===== src/rtl/rr_priority_arbiter.sv =====
// rr_priority_arbiter
//   N-way arbiter. It produces a registered one-hot grant and a binary index.
//   The priority mode is chosen at run time:
//     rr_en = 0 : fixed priority, the highest set index wins.
//     rr_en = 1 : round-robin, searching from ptr downward and wrapping.
//   A holder keeps the grant while its request stays high. If MAX_HOLD > 0,
//   the grant is forced away after MAX_HOLD consecutive cycles, but only when
//   another requester is waiting.
// Ports
//   clk       : clock, rising edge
//   reset     : synchronous active-high reset
//   req       : request vector, bit i is requester i
//   rr_en     : 1 = round-robin, 0 = fixed priority (sampled at arbitration edges)
//   gnt       : registered one-hot grant, or zero
//   gnt_valid : registered |gnt
//   gnt_idx   : registered index of the granted bit, 0 when idle
module rr_priority_arbiter #(
  parameter int N        = 8,
  parameter int MAX_HOLD = 4,
  parameter int IW       = $clog2(N)
) (
  input  logic          clk,
  input  logic          reset,
  input  logic [N-1:0]  req,
  input  logic          rr_en,
  output logic [N-1:0]  gnt,
  output logic          gnt_valid,
  output logic [IW-1:0] gnt_idx
);

  localparam int            HW   = (MAX_HOLD < 1) ? 1 : $clog2(MAX_HOLD + 1);
  localparam logic [HW-1:0] HMAX = HW'(MAX_HOLD);
  localparam logic [HW-1:0] HONE = HW'(1);
  localparam logic [IW-1:0] LAST = IW'(N - 1);
  localparam logic [N-1:0]  ONE  = {{(N-1){1'b0}}, 1'b1};

  typedef enum logic {IDLE, GRANT} state_t;

  state_t        state_q, state_d;
  logic [N-1:0]  gnt_q, gnt_d;
  logic          vld_q, vld_d;
  logic [IW-1:0] idx_q, idx_d;
  logic [IW-1:0] ptr_q, ptr_d;
  logic [HW-1:0] hcnt_q, hcnt_d;

  logic          holding;
  logic          hold_ok;
  logic          arb_load;
  logic [N-1:0]  cand;
  logic          win_found;
  logic [IW-1:0] win_idx;
  logic [N-1:0]  win_oh;
  int            arb_p;

  // The holder still requests. If it arbitrates in this state, the cause is
  // a timeout, so the holder is masked and others get a chance first.
  assign holding = (state_q == GRANT) && req[idx_q];
  assign hold_ok = (MAX_HOLD == 0) || (hcnt_q < HMAX);
  assign cand    = holding ? (req & ~gnt_q) : req;

  always_comb begin
    win_found = 1'b0;
    win_idx   = '0;
    arb_p     = 0;
    if (rr_en) begin
      // Search order: ptr, ptr-1, ..., 0, N-1, ..., ptr+1.
      for (int s = 0; s < N; s++) begin
        arb_p = (int'(ptr_q) + N - s) % N;
        if (!win_found && cand[arb_p]) begin
          win_found = 1'b1;
          win_idx   = IW'(arb_p);
        end
      end
    end else begin
      // The last set bit found while scanning upward is the highest index.
      for (int i = 0; i < N; i++) begin
        if (cand[i]) begin
          win_found = 1'b1;
          win_idx   = IW'(i);
        end
      end
    end
    win_oh = win_found ? (ONE << win_idx) : '0;
  end

  always_comb begin
    state_d  = state_q;
    gnt_d    = gnt_q;
    vld_d    = vld_q;
    idx_d    = idx_q;
    ptr_d    = ptr_q;
    hcnt_d   = hcnt_q;
    arb_load = 1'b0;
    case (state_q)
      IDLE: if (|req) arb_load = 1'b1;
      GRANT: begin
        if (holding && hold_ok) begin
          hcnt_d = (MAX_HOLD == 0) ? HONE : hcnt_q + HONE;
        end else if (win_found) begin
          arb_load = 1'b1;
        end else if (holding) begin
          // On timeout with no one else waiting, the holder is re-granted
          // without a gap. This is not a new grant, so ptr stays put.
          hcnt_d = HONE;
        end else begin
          state_d = IDLE;
          gnt_d   = '0;
          vld_d   = 1'b0;
          idx_d   = '0;
        end
      end
      default: state_d = IDLE;
    endcase
    if (arb_load) begin
      state_d = GRANT;
      gnt_d   = win_oh;
      vld_d   = 1'b1;
      idx_d   = win_idx;
      hcnt_d  = HONE;
      // The new winner becomes the lowest priority for the next search.
      if (rr_en) ptr_d = (win_idx == '0) ? LAST : win_idx - 1'b1;
    end
  end

  always_ff @(posedge clk) begin
    if (reset) begin
      state_q <= IDLE;
      gnt_q   <= '0;
      vld_q   <= 1'b0;
      idx_q   <= '0;
      ptr_q   <= LAST;
      hcnt_q  <= '0;
    end else begin
      state_q <= state_d;
      gnt_q   <= gnt_d;
      vld_q   <= vld_d;
      idx_q   <= idx_d;
      ptr_q   <= ptr_d;
      hcnt_q  <= hcnt_d;
    end
  end

  assign gnt       = gnt_q;
  assign gnt_valid = vld_q;
  assign gnt_idx   = idx_q;

endmodule


===== config.mk =====
export PLATFORM = asap7
export DESIGN_NAME = rr_priority_arbiter
export DESIGN_NICKNAME = d
export VERILOG_FILES = /design/src/rtl/rr_priority_arbiter.sv
export SDC_FILE = /design/constraint.sdc
export NUM_CORES = 1
export LEC_CHECK = 0
export BUFFER_PORTS_ARGS = -buffer_cell BUFx2_ASAP7_75t_R
export CAP_MARGIN = 20
export CORE_UTILIZATION = 60
export CORNER = BC
export DETAILED_ROUTE_END_ITERATION = 7
export PLACE_DENSITY = 0.82
export RECOVER_POWER = 25
export SETUP_SLACK_MARGIN = 20.0
export SYNTH_ARGS = -nofsm -noshare
export SYNTH_HDL_FRONTEND = slang
export SYNTH_SLANG_ARGS = --single-unit

===== constraint.sdc =====
# times in ps, capacitances in fF
create_clock -name clk -period 450 [get_ports clk]
set_input_delay 90 -clock clk [delete_from_list [all_inputs] [get_ports clk]]
set_output_delay 90 -clock clk [all_outputs]
set_load 1 [all_outputs]

==> results of run 1 <==
## cell type report
type	instances	area, um^2	share of cell area
multi-input combinational	238	26.7	0.708
sequential	19	5.54	0.147
timing repair buffer	27	2.10	0.0557
tap	54	1.57	0.0418
inverter	30	1.33	0.0352
clock buffer	4	0.452	0.0120
## Yosys cell counts
| cell | number |
|---|---|
| AO211x2 | 5 |
| AND4x1 | 4 |
| AOI221x1 | 2 |
| INVx2 | 1 |
| OR3x1 | 11 |
| OR5x1 | 1 |
| AND5x1 | 1 |
| OR2x2 | 7 |
| AND3x1 | 17 |
| AOI211x1 | 11 |
| OR4x1 | 1 |
| INVx1 | 29 |
| OAI22x1 | 3 |
| DFFHQNx1 | 19 |
| NAND2x2 | 1 |
| XOR2x2 | 1 |
| XNOR2x2 | 4 |
| AO22x1 | 3 |
| NAND2x1 | 25 |
| OA211x2 | 12 |
| BUFx3 | 1 |
| OA22x2 | 1 |
| AO31x2 | 2 |
| AOI22x1 | 5 |
| NOR2x1 | 11 |
| AND4x2 | 2 |
| NAND3x1 | 1 |
| AO21x1 | 20 |
| BUFx6f | 2 |
| AOI21x1 | 18 |
| OA31x2 | 2 |
| NOR3x1 | 1 |
| AND2x2 | 31 |
| OA33x2 | 8 |
| AO221x1 | 3 |
| OAI21x1 | 2 |
| OA21x2 | 15 |
| AO32x1 | 7 |
| BUFx2 | 9 |
## registers in the layout, indices dropped and copies added (netlist names)
register   count
gnt_valid      1
state_q        1
ptr_q          3
hcnt_q         3
gnt_idx        3
gnt            8
## power groups by stage
stage                     Combinational (uW)  Sequential, uW  Clock [uW]
after floorplan                          656             112           0
after global placement                   715             129           0
after detailed placement                 718             129           0
after CTS                                721             126        44.9
after global routing                     755             128        46.8
final                                    728             127        45.3
## metrics by stage
| stage | total power [uW] | worst slack (ps) | util |
|---|---|---|---|
| floorplan | 769 | 26.2 | - |
| detailed placement | 848 | 15.7 | 0.676 |
| finish | 900 | 50.5 | 0.684 |
| CTS | 892 | 55.8 | 0.684 |
| global placement | 843 | 20.2 | 0.676 |
| global route | 930 | 42.3 | 0.684 |
## worst min-delay path, stage by stage (launching register included)
cell,delay [ps]
DFFHQNx1,37
INVx1,9
AO32x1,15
## per-layer routing
layer	wire, um	GRT usage
M7	0	0
M6	0	0
M5	10	0.00762
M4	109	0.0251
M3	392	0.229
M2	278	0.261
## kinds of logic (layout without fill, tap and decap cells)
kind of cell    count (synthesis)  after routing  synth area share
simple gates                  114            114             0.299
xor+xnor                        5              5            0.0232
compound gates                119            119             0.449
flops                          19             19             0.160
buf+inv                        42             61            0.0682
## final timing paths
path                                start                       to  slack (ps)
hold / removal        gnt[3]$_SDFFE_PP0P_      gnt[3]$_SDFFE_PP0P_          48
setup / recovery                   req[7]  gnt_idx[0]$_SDFFE_PP0P_          51
setup reg to reg  gnt_idx[0]$_SDFFE_PP0P_      gnt[7]$_SDFFE_PP0P_          52
hold reg to reg       gnt[3]$_SDFFE_PP0P_      gnt[3]$_SDFFE_PP0P_          48
==> impl_metrics.csv, run 1 <==
group,metric,value,unit
critical_path,crit_arrival,426,ps
clock_network,cts_setup_buffers,0,
critical_path,r2r_cells,12,
layout,final_common_cell,"AND2x2",
min_path,min_path_cells,2,
critical_path,critPathBufInv,3,
clock_network,cts.sinks,19,
pwr,clockPowerShare,0.050,
pwr,p_sw,448,uW
timing,worstMarginPinSlew,83.6,ps
timing,max_slew_margin,0.739,
layout,drive_gt1_frac,0.387,
routing,totalWireLength,789,um
place,dp_cells,368,
timing,min_period_over_period,0.888,
layout,fillers,320,
pwr,combPwrFrac,0.809,
routing,ant_nets,0,
pwr,seqPwrFrac,0.141,
pwr,p_int,453,uW
clock_network,numCtsBuffers,3,
floorplanning,die_w,9.60,um
floorplanning,pin_count,23,
synth,synth_cell_types,39,
timing,setup_viol,0,
routing,routedWlPerCell,2.12,um
synth,synth_fp_nets,310,
run,cap_violations,0,
place,dp_hpwl,647,um
synth,syn-cell-area,34.6,um^2
critical_path,path_depth,14,
floorplanning,rows,27,
timing,period_needed,399,ps
layout,layout_common_cells,"AND2x2 (31), INVx1 (29), NAND2x1 (25), BUFx2 (25), AO21x1 (20)",
synth,yosys-top-cells-area,"DFFHQNx1 (16%), AND2x2 (7.8%), NAND2x1 (6.3%), AOI21x1 (6.1%), AOI211x1 (5.6%)",
synth,ys_seq_elements,19,
pwr,p_sw_frac,0.497,
routing,firstDrtPassIters,4,
critical_path,crit_slowest_cell,"AND4x2",
floorplanning,dieArea,92.1,um^2
clock_network,clkLatencyLatePin,35,ps
min_path,holdCritPathClass,"register to register",
clock_network,cts_hold_buf,0,
grt,grt_pass1_wl,1270,um
critical_path,path_cells,"BUFx2 -> INVx1 -> OA211x2 -> AOI211x1 -> BUFx6f -> AOI211x1 -> OR2x2 -> AOI22x1 -> AND4x2 -> AND4x2 -> AO21x1 -> OA21x2 -> AO32x1 -> AND2x2",
critical_path,end_kind,"register",
routing,vias,2975,
timing,hold_viol,0,
critical_path,critical-path-max-stage-delay,36,ps
routing,vias_per_cell,8.00,
layout,fin_cells,372,
critical_path,path_class,"input pin to register",
critical_path,critPathTopFamily,"compound AO/OA/AOI/OAI gates",
grt,grt.overflow.total,0,
layout,n_antenna_cell,0,
timing,finalMaxSlewViolations,0,
timing,hold_ws,47.7,ps
synth,syn_avg_cell_area,0.116,um^2
pwr,p_per_area,23900,nW/um^2
synth,yosys.area.top_type,"DFFHQNx1",
synth,syn_inst,299,
layout,finalInstanceArea,37.7,um^2
clock_network,cts_tree,"done",
grt,grt.total_usage,0.109,
run_status,run_status,"finished clean",
clock_network,clk_pin_slew,24,ps
grt,grt_max_degree,25,
layout,num-nets-final,330,
synth,seq_area_frac_synth,0.160,
pwr,leakage,0.0224,uW
layout,area_growth,8.93,%
synth,synth_top_area_share,0.160,
timing,grt_setup_unrepaired,"no",
pwr,vdd_drop_max,0.00377,V
routing,drtIter0Drc,37,
place,gp_congestion,0.599,
floorplanning,floorplan.initialDensity,0.628,
floorplanning,die_height,9.60,um
critical_path,startpoint_type,"input pin",
place,io_buffers,22,
clock_network,cts_resized,0,
critical_path,cp_data_required_time,477,ps
timing,tns,0,ps
synth,yosysWarnings,1,
timing,fmax,2500,MHz
grt,grt_pass1_vias,2707,
timing,final.setup_skew,3.09,ps
clock_network,cts-root-buf,"BUFx2",
floorplanning,core_area,55.1,um^2
clock_network,htreeDepth,1,
place,dpl-instance-area,37.3,um^2
critical_path,critical_path.max_fanout,24,
clock_network,clockBufferDepth,2,
routing,drc_errors,0,
(Power assumes the default switching activity.)
==> run 2: changes to the inputs <==
==> constraint.sdc (replaced) <==
# times in ps, capacitances in fF
create_clock -name clk -period 390 [get_ports clk]
set_input_delay 78 -clock clk [delete_from_list [all_inputs] [get_ports clk]]
set_output_delay 78 -clock clk [all_outputs]
set_load 1 [all_outputs]
==> impl_metrics.csv, run 2 (synthesis results as in run 1) <==
group,metric,value,unit
pwr,vdd_drop_max,0.00537,V
critical_path,crit_slowest_cell,"DFFHQNx1",
critical_path,rr_startpoint,"gnt_idx[0]$_SDFFE_PP0P_",
layout,largest_register_ffs,8,
routing,firstDrtPassIters,4,
floorplanning,die_w,9.60,um
clock_network,clockBufferDepth,2,
layout,finalInstanceArea,42.8,um^2
routing,routedWlPerCell,2.03,um
critical_path,startpoint_type,"register",
layout,utilization,0.776,
floorplanning,pin_count,23,
critical_path,end_kind,"register",
critical_path,crit_arrival,395,ps
clock_network,cts_tree,"done",
timing,hold_ws,47.8,ps
routing,vias_per_cell,7.82,
critical_path,critical_path.max_fanout,5,
timing,fmax,2740,MHz
layout,n_antenna_cell,0,
routing,drc_errors,0,
clock_network,numCtsBuffers,3,
timing,hold_viol,0,
timing,setup_viol,0,
run_status,run_status,"finished clean",
min_path,min_path_cells,2,
grt,grt_max_degree,15,
timing,final.setup_skew,2.84,ps
timing,worstMarginPinSlew,77.0,ps
timing,period_needed,365,ps
min_path,hold_start,"gnt[3]$_SDFFE_PP0P_",
critical_path,r2r_cells,15,
critical_path,cp_data_required_time,419,ps
layout,area_growth,23.6,%
clock_network,cts_hold_buf,0,
critical_path,reg2reg_to,"gnt[1]$_SDFFE_PP0P_",
clock_network,clk_pin_slew,24,ps
grt,grt_pass1_vias,2913,
critical_path,critical-path-max-stage-delay,44,ps
clock_network,cts-root-buf,"BUFx2",
timing,grt_setup_unrepaired,"yes",
critical_path,r2r_slack,25,ps
place,dp_slack,-15.8,ps
routing,ant_nets,0,
routing,vias,3298,
floorplanning,dieArea,92.1,um^2
timing,min_period_over_period,0.937,
place,dp_hpwl,681,um
clock_network,clkLatencyLatePin,34,ps
place,io_buffers,22,
routing,drtIter0Drc,74,
pwr,p_per_area,28000,nW/um^2
critical_path,path_cells,"BUFx6f -> NAND2x2 -> OA211x2 -> AOI211x1 -> BUFx3 -> AOI211x1 -> OA33x2 -> NAND2x1 -> BUFx3 -> AO211x2 -> AO211x2 -> AO221x1 -> AND2x4 -> AND4x1 -> OA21x2",
timing,finalMaxSlewViolations,0,
layout,num-nets-final,380,
min_path,min_to,"gnt[3]$_SDFFE_PP0P_",
critical_path,path_class,"register to register",
grt,grt_pass1_wl,1340,um
layout,final_common_cell,"BUFx3",
min_path,holdCritPathClass,"register to register",
layout,drive_gt1_frac,0.500,
floorplanning,die_height,9.60,um
run,cap_violations,0,
floorplanning,floorplan.initialDensity,0.628,
pwr,leakage,0.0272,uW
floorplanning,core_area,55.1,um^2
layout,layout_common_cells,"BUFx3 (48), AND2x2 (28), INVx1 (27), BUFx2 (27), NAND2x1 (24)",
routing,totalWireLength,857,um
timing,timing.final.ws_setup,24.6,ps
timing,max_slew_margin,0.760,
grt,grt.total_usage,0.115,
clock_network,htreeDepth,1,
floorplanning,rows,27,
place,dpl-instance-area,41.3,um^2
place,gp_congestion,0.620,
clock_network,cts.sinks,19,
grt,grt.overflow.total,0,
[run 2: worst max-delay path by stage]
stage	from	end	slack, ps	cells past startpoint
2_1_floorplan	req[6]	gnt[6]$_SDFFE_PP0P_	-16	13
3_3_place_gp	req[6]	ptr_q[1]$_SDFFE_PP1P_	-13	16
3_5_place_dp	req[6]	ptr_q[1]$_SDFFE_PP1P_	-16	16
4_1_cts	gnt_idx[2]$_SDFFE_PP0P_	gnt[1]$_SDFFE_PP0P_	20	14
5_1_grt	gnt_idx[0]$_SDFFE_PP0P_	gnt[0]$_SDFFE_PP0P_	17	16
6_report	gnt_idx[0]$_SDFFE_PP0P_	gnt[1]$_SDFFE_PP0P_	25	15
[run 2: timing repair]
action / 4_1_cts / 5_1_grt
gates resized for setup: 1 / 8
pin swaps: 0 / 15
setup endpoints to repair: 5 / 13
cloned: 1 / 2
setup buffers: 0 / 8
[run 2: layout make-up]
type                       instances  area [um^2]
multi-input combinational        238         27.2
clock buffer                       4        0.292
fill                             281         12.3
timing repair buffer              77         6.75
tap                               54         1.57
inverter                          30         1.36
sequential                        19         5.57
[run 2: worst max-delay path, delay by kind of cell, from the launching register on]
kind | cells | cell delay (ps)
AOI/OAI and AO/OA | 8 | 196
and+or+nand+nor | 4 | 60
DFF | 1 | 44
buffers and inverters | 3 | 56
[run 2: power by group]
| part | leakage [uW] | internal, uW | switching [uW] |
|---|---|---|---|
| clock network | 0.000174 | 13.7 | 23.2 |
| logic | 0.0240 | 512 | 508 |
| registers | 0.00306 | 114 | 27.6 |
[run 2: metal layers]
metal / share of wire / vias to the layer above / routed length [um] / global-route usage
M6: 0 / 0 / 0 / 0
M5: 0.014 / 0 / 12 / 0.0129
M4: 0.14 / 21 / 119 / 0.0333
M3: 0.51 / 272 / 439 / 0.245
M1: - / 1253 / - / -
M7: 0 / - / 0 / 0
M2: 0.33 / 1752 / 286 / 0.260
[run 2: through the flow]
stage / std cells / setup TNS (ps) / power (uW)
after floorplan: 299 / -84.9 / 900
final: 422 / 0 / 1200
after detailed placement: 407 / -156 / 1110
after global placement: 407 / -111 / 1100
after CTS: 412 / 0 / 1150
after global routing: 422 / 0 / 1230
==> run 3: changes to the inputs <==
--- a/config.mk
+++ b/config.mk
@@ -10,9 +10,11 @@
 export CORE_UTILIZATION = 60
 export CORNER = BC
 export DETAILED_ROUTE_END_ITERATION = 7
+export GPL_TIMING_DRIVEN = 0
 export PLACE_DENSITY = 0.82
 export RECOVER_POWER = 25
 export SETUP_SLACK_MARGIN = 20.0
+export SKIP_LAST_GASP = 1
 export SYNTH_ARGS = -nofsm -noshare
 export SYNTH_HDL_FRONTEND = slang
 export SYNTH_SLANG_ARGS = --single-unit
==> impl_metrics.csv, run 3 (synthesis results as in run 1) <==
group,metric,value,unit
timing,final.setup_skew,2.45,ps
timing,finalMaxSlewViolations,0,
clock_network,clk_pin_slew,25,ps
routing,firstDrtPassIters,4,
routing,ant_nets,0,
floorplanning,rows,27,
layout,num-nets-final,355,
layout,n_antenna_cell,0,
layout,final_common_cell,"BUFx2",
critical_path,cp_data_required_time,420,ps
clock_network,clockBufferDepth,2,
floorplanning,pin_count,23,
place,gp_congestion,0.606,
place,dp_hpwl,636,um
layout,area_growth,17.8,%
place,dp_cells,373,
timing,fmax,2700,MHz
pwr,leakage,0.0252,uW
timing,grt_setup_unrepaired,"yes",
routing,drt-m2-wl,289,um
critical_path,end_kind,"register",
layout,drive_gt1_frac,0.464,
clock_network,clkLatencyLatePin,35,ps
layout,largest_register_ffs,8,
min_path,min_path_cells,2,
clock_network,cts-root-buf,"BUFx2",
timing,period_needed,371,ps
grt,grt_max_degree,12,
floorplanning,core_area,55.1,um^2
timing,hold_viol,0,
floorplanning,die_height,9.60,um
grt,grt.overflow.total,0,
layout,finalInstanceArea,40.8,um^2
floorplanning,die_w,9.60,um
clock_network,htreeDepth,1,
grt,grt_pass1_vias,2654,
run_status,run_status,"finished clean",
clock_network,cts.sinks,19,
timing,timing.final.ws_setup,19.5,ps
layout,layout_common_cells,"BUFx2 (34), AND2x2 (29), INVx1 (28)",
timing,max_slew_margin,0.865,
layout,fin_cells,397,
layout,fillers,321,
timing,setup_viol,0,
routing,vias,3110,
critical_path,crit_arrival,401,ps
critical_path,r2r_cells,15,
grt,grt_pass1_wl,1250,um
timing,min_period_over_period,0.950,
place,io_buffers,20,
routing,wl_m4,99,um
place,dp_slack,-62.8,ps
pwr,p_per_area,27700,nW/um^2
critical_path,startpoint_type,"register",
timing,worstMarginPinSlew,43.1,ps
grt,grt.total_usage,0.108,
clock_network,numCtsBuffers,3,
floorplanning,floorplan.initialDensity,0.628,
routing,dr_wl_m3,409,um
critical_path,path_class,"register to register",
critical_path,critical_path.max_fanout,8,
routing,drc_errors,0,
routing,vias_per_cell,7.83,
routing,totalWireLength,809,um
run,cap_violations,0,
routing,routedWlPerCell,2.04,um
clock_network,cts_tree,"done",
clock_network,cts_hold_buf,0,
pwr,vdd_drop_max,0.00526,V
timing,tns,0,ps
min_path,holdCritPathClass,"register to register",
routing,drtIter0Drc,40,
timing,hold_ws,48.8,ps
floorplanning,dieArea,92.1,um^2
place,dpl-instance-area,38.1,um^2
## run 3: per-layer routing
layer,track usage,share of wire
M7,0,0
M6,0,0
M5,0.0105,0.014
M4,0.0192,0.12
M3,0.224,0.51
M2,0.266,0.36
## run 3: power breakdown
group	leakage (uW)	switching (uW)	internal [uW]	total, uW
clock	0.000359	24.9	27.8	52.7
combinational	0.0219	501	446	947
sequential	0.00302	14.5	114	128
## run 3: timing repair
action,4_1_cts,5_1_grt
gates cloned,0,3
pin swaps,6,11
setup buffers,11,6
gates resized for setup,2,4
setup endpoints to repair,14,13
## run 3: final cells by class
class                           instances  area (um^2)  area share
Buffer                                 12         1.21      0.0297
Clock buffer                            4        0.452      0.0111
Inverter                               30         1.34      0.0329
Multi-Input combinational cell        238         27.3       0.668
Sequential cell                        19         5.55       0.136
Tap cell                               54         1.57      0.0386
Timing Repair Buffer                   40         3.38      0.0830
## run 3: stage by stage
step                      power [uW]   util
after floorplan                  900      -
after global placement           988  0.692
after detailed placement         994  0.692
after CTS                       1080  0.722
after global routing            1160  0.740
final                           1130  0.740
## run 3: path summary, 6_finish.rpt
path / start / end / slack [ps]
setup / recovery: gnt_idx[2]$_SDFFE_PP0P_ / gnt_idx[0]$_SDFFE_PP0P_ / 19
hold / removal: gnt[3]$_SDFFE_PP0P_ / gnt[3]$_SDFFE_PP0P_ / 49
setup reg to reg: gnt_idx[2]$_SDFFE_PP0P_ / gnt_idx[0]$_SDFFE_PP0P_ / 19
hold reg to reg: gnt[3]$_SDFFE_PP0P_ / gnt[3]$_SDFFE_PP0P_ / 49
## run 3: worst max-delay path, cell delays in order (launching register included)
cell and delay, ps:
DFFHQNx2 53, NOR2x1 12, OA211x2 30, AOI211x1 15, BUFx6f 20, BUFx12f 15, AOI211x1 20, OR2x2 28
AOI22x1 16, AND4x2 36, AND4x2 33, AO21x2 16, OA21x2 18, BUFx6f 14, AO32x1 17, AND2x2 15
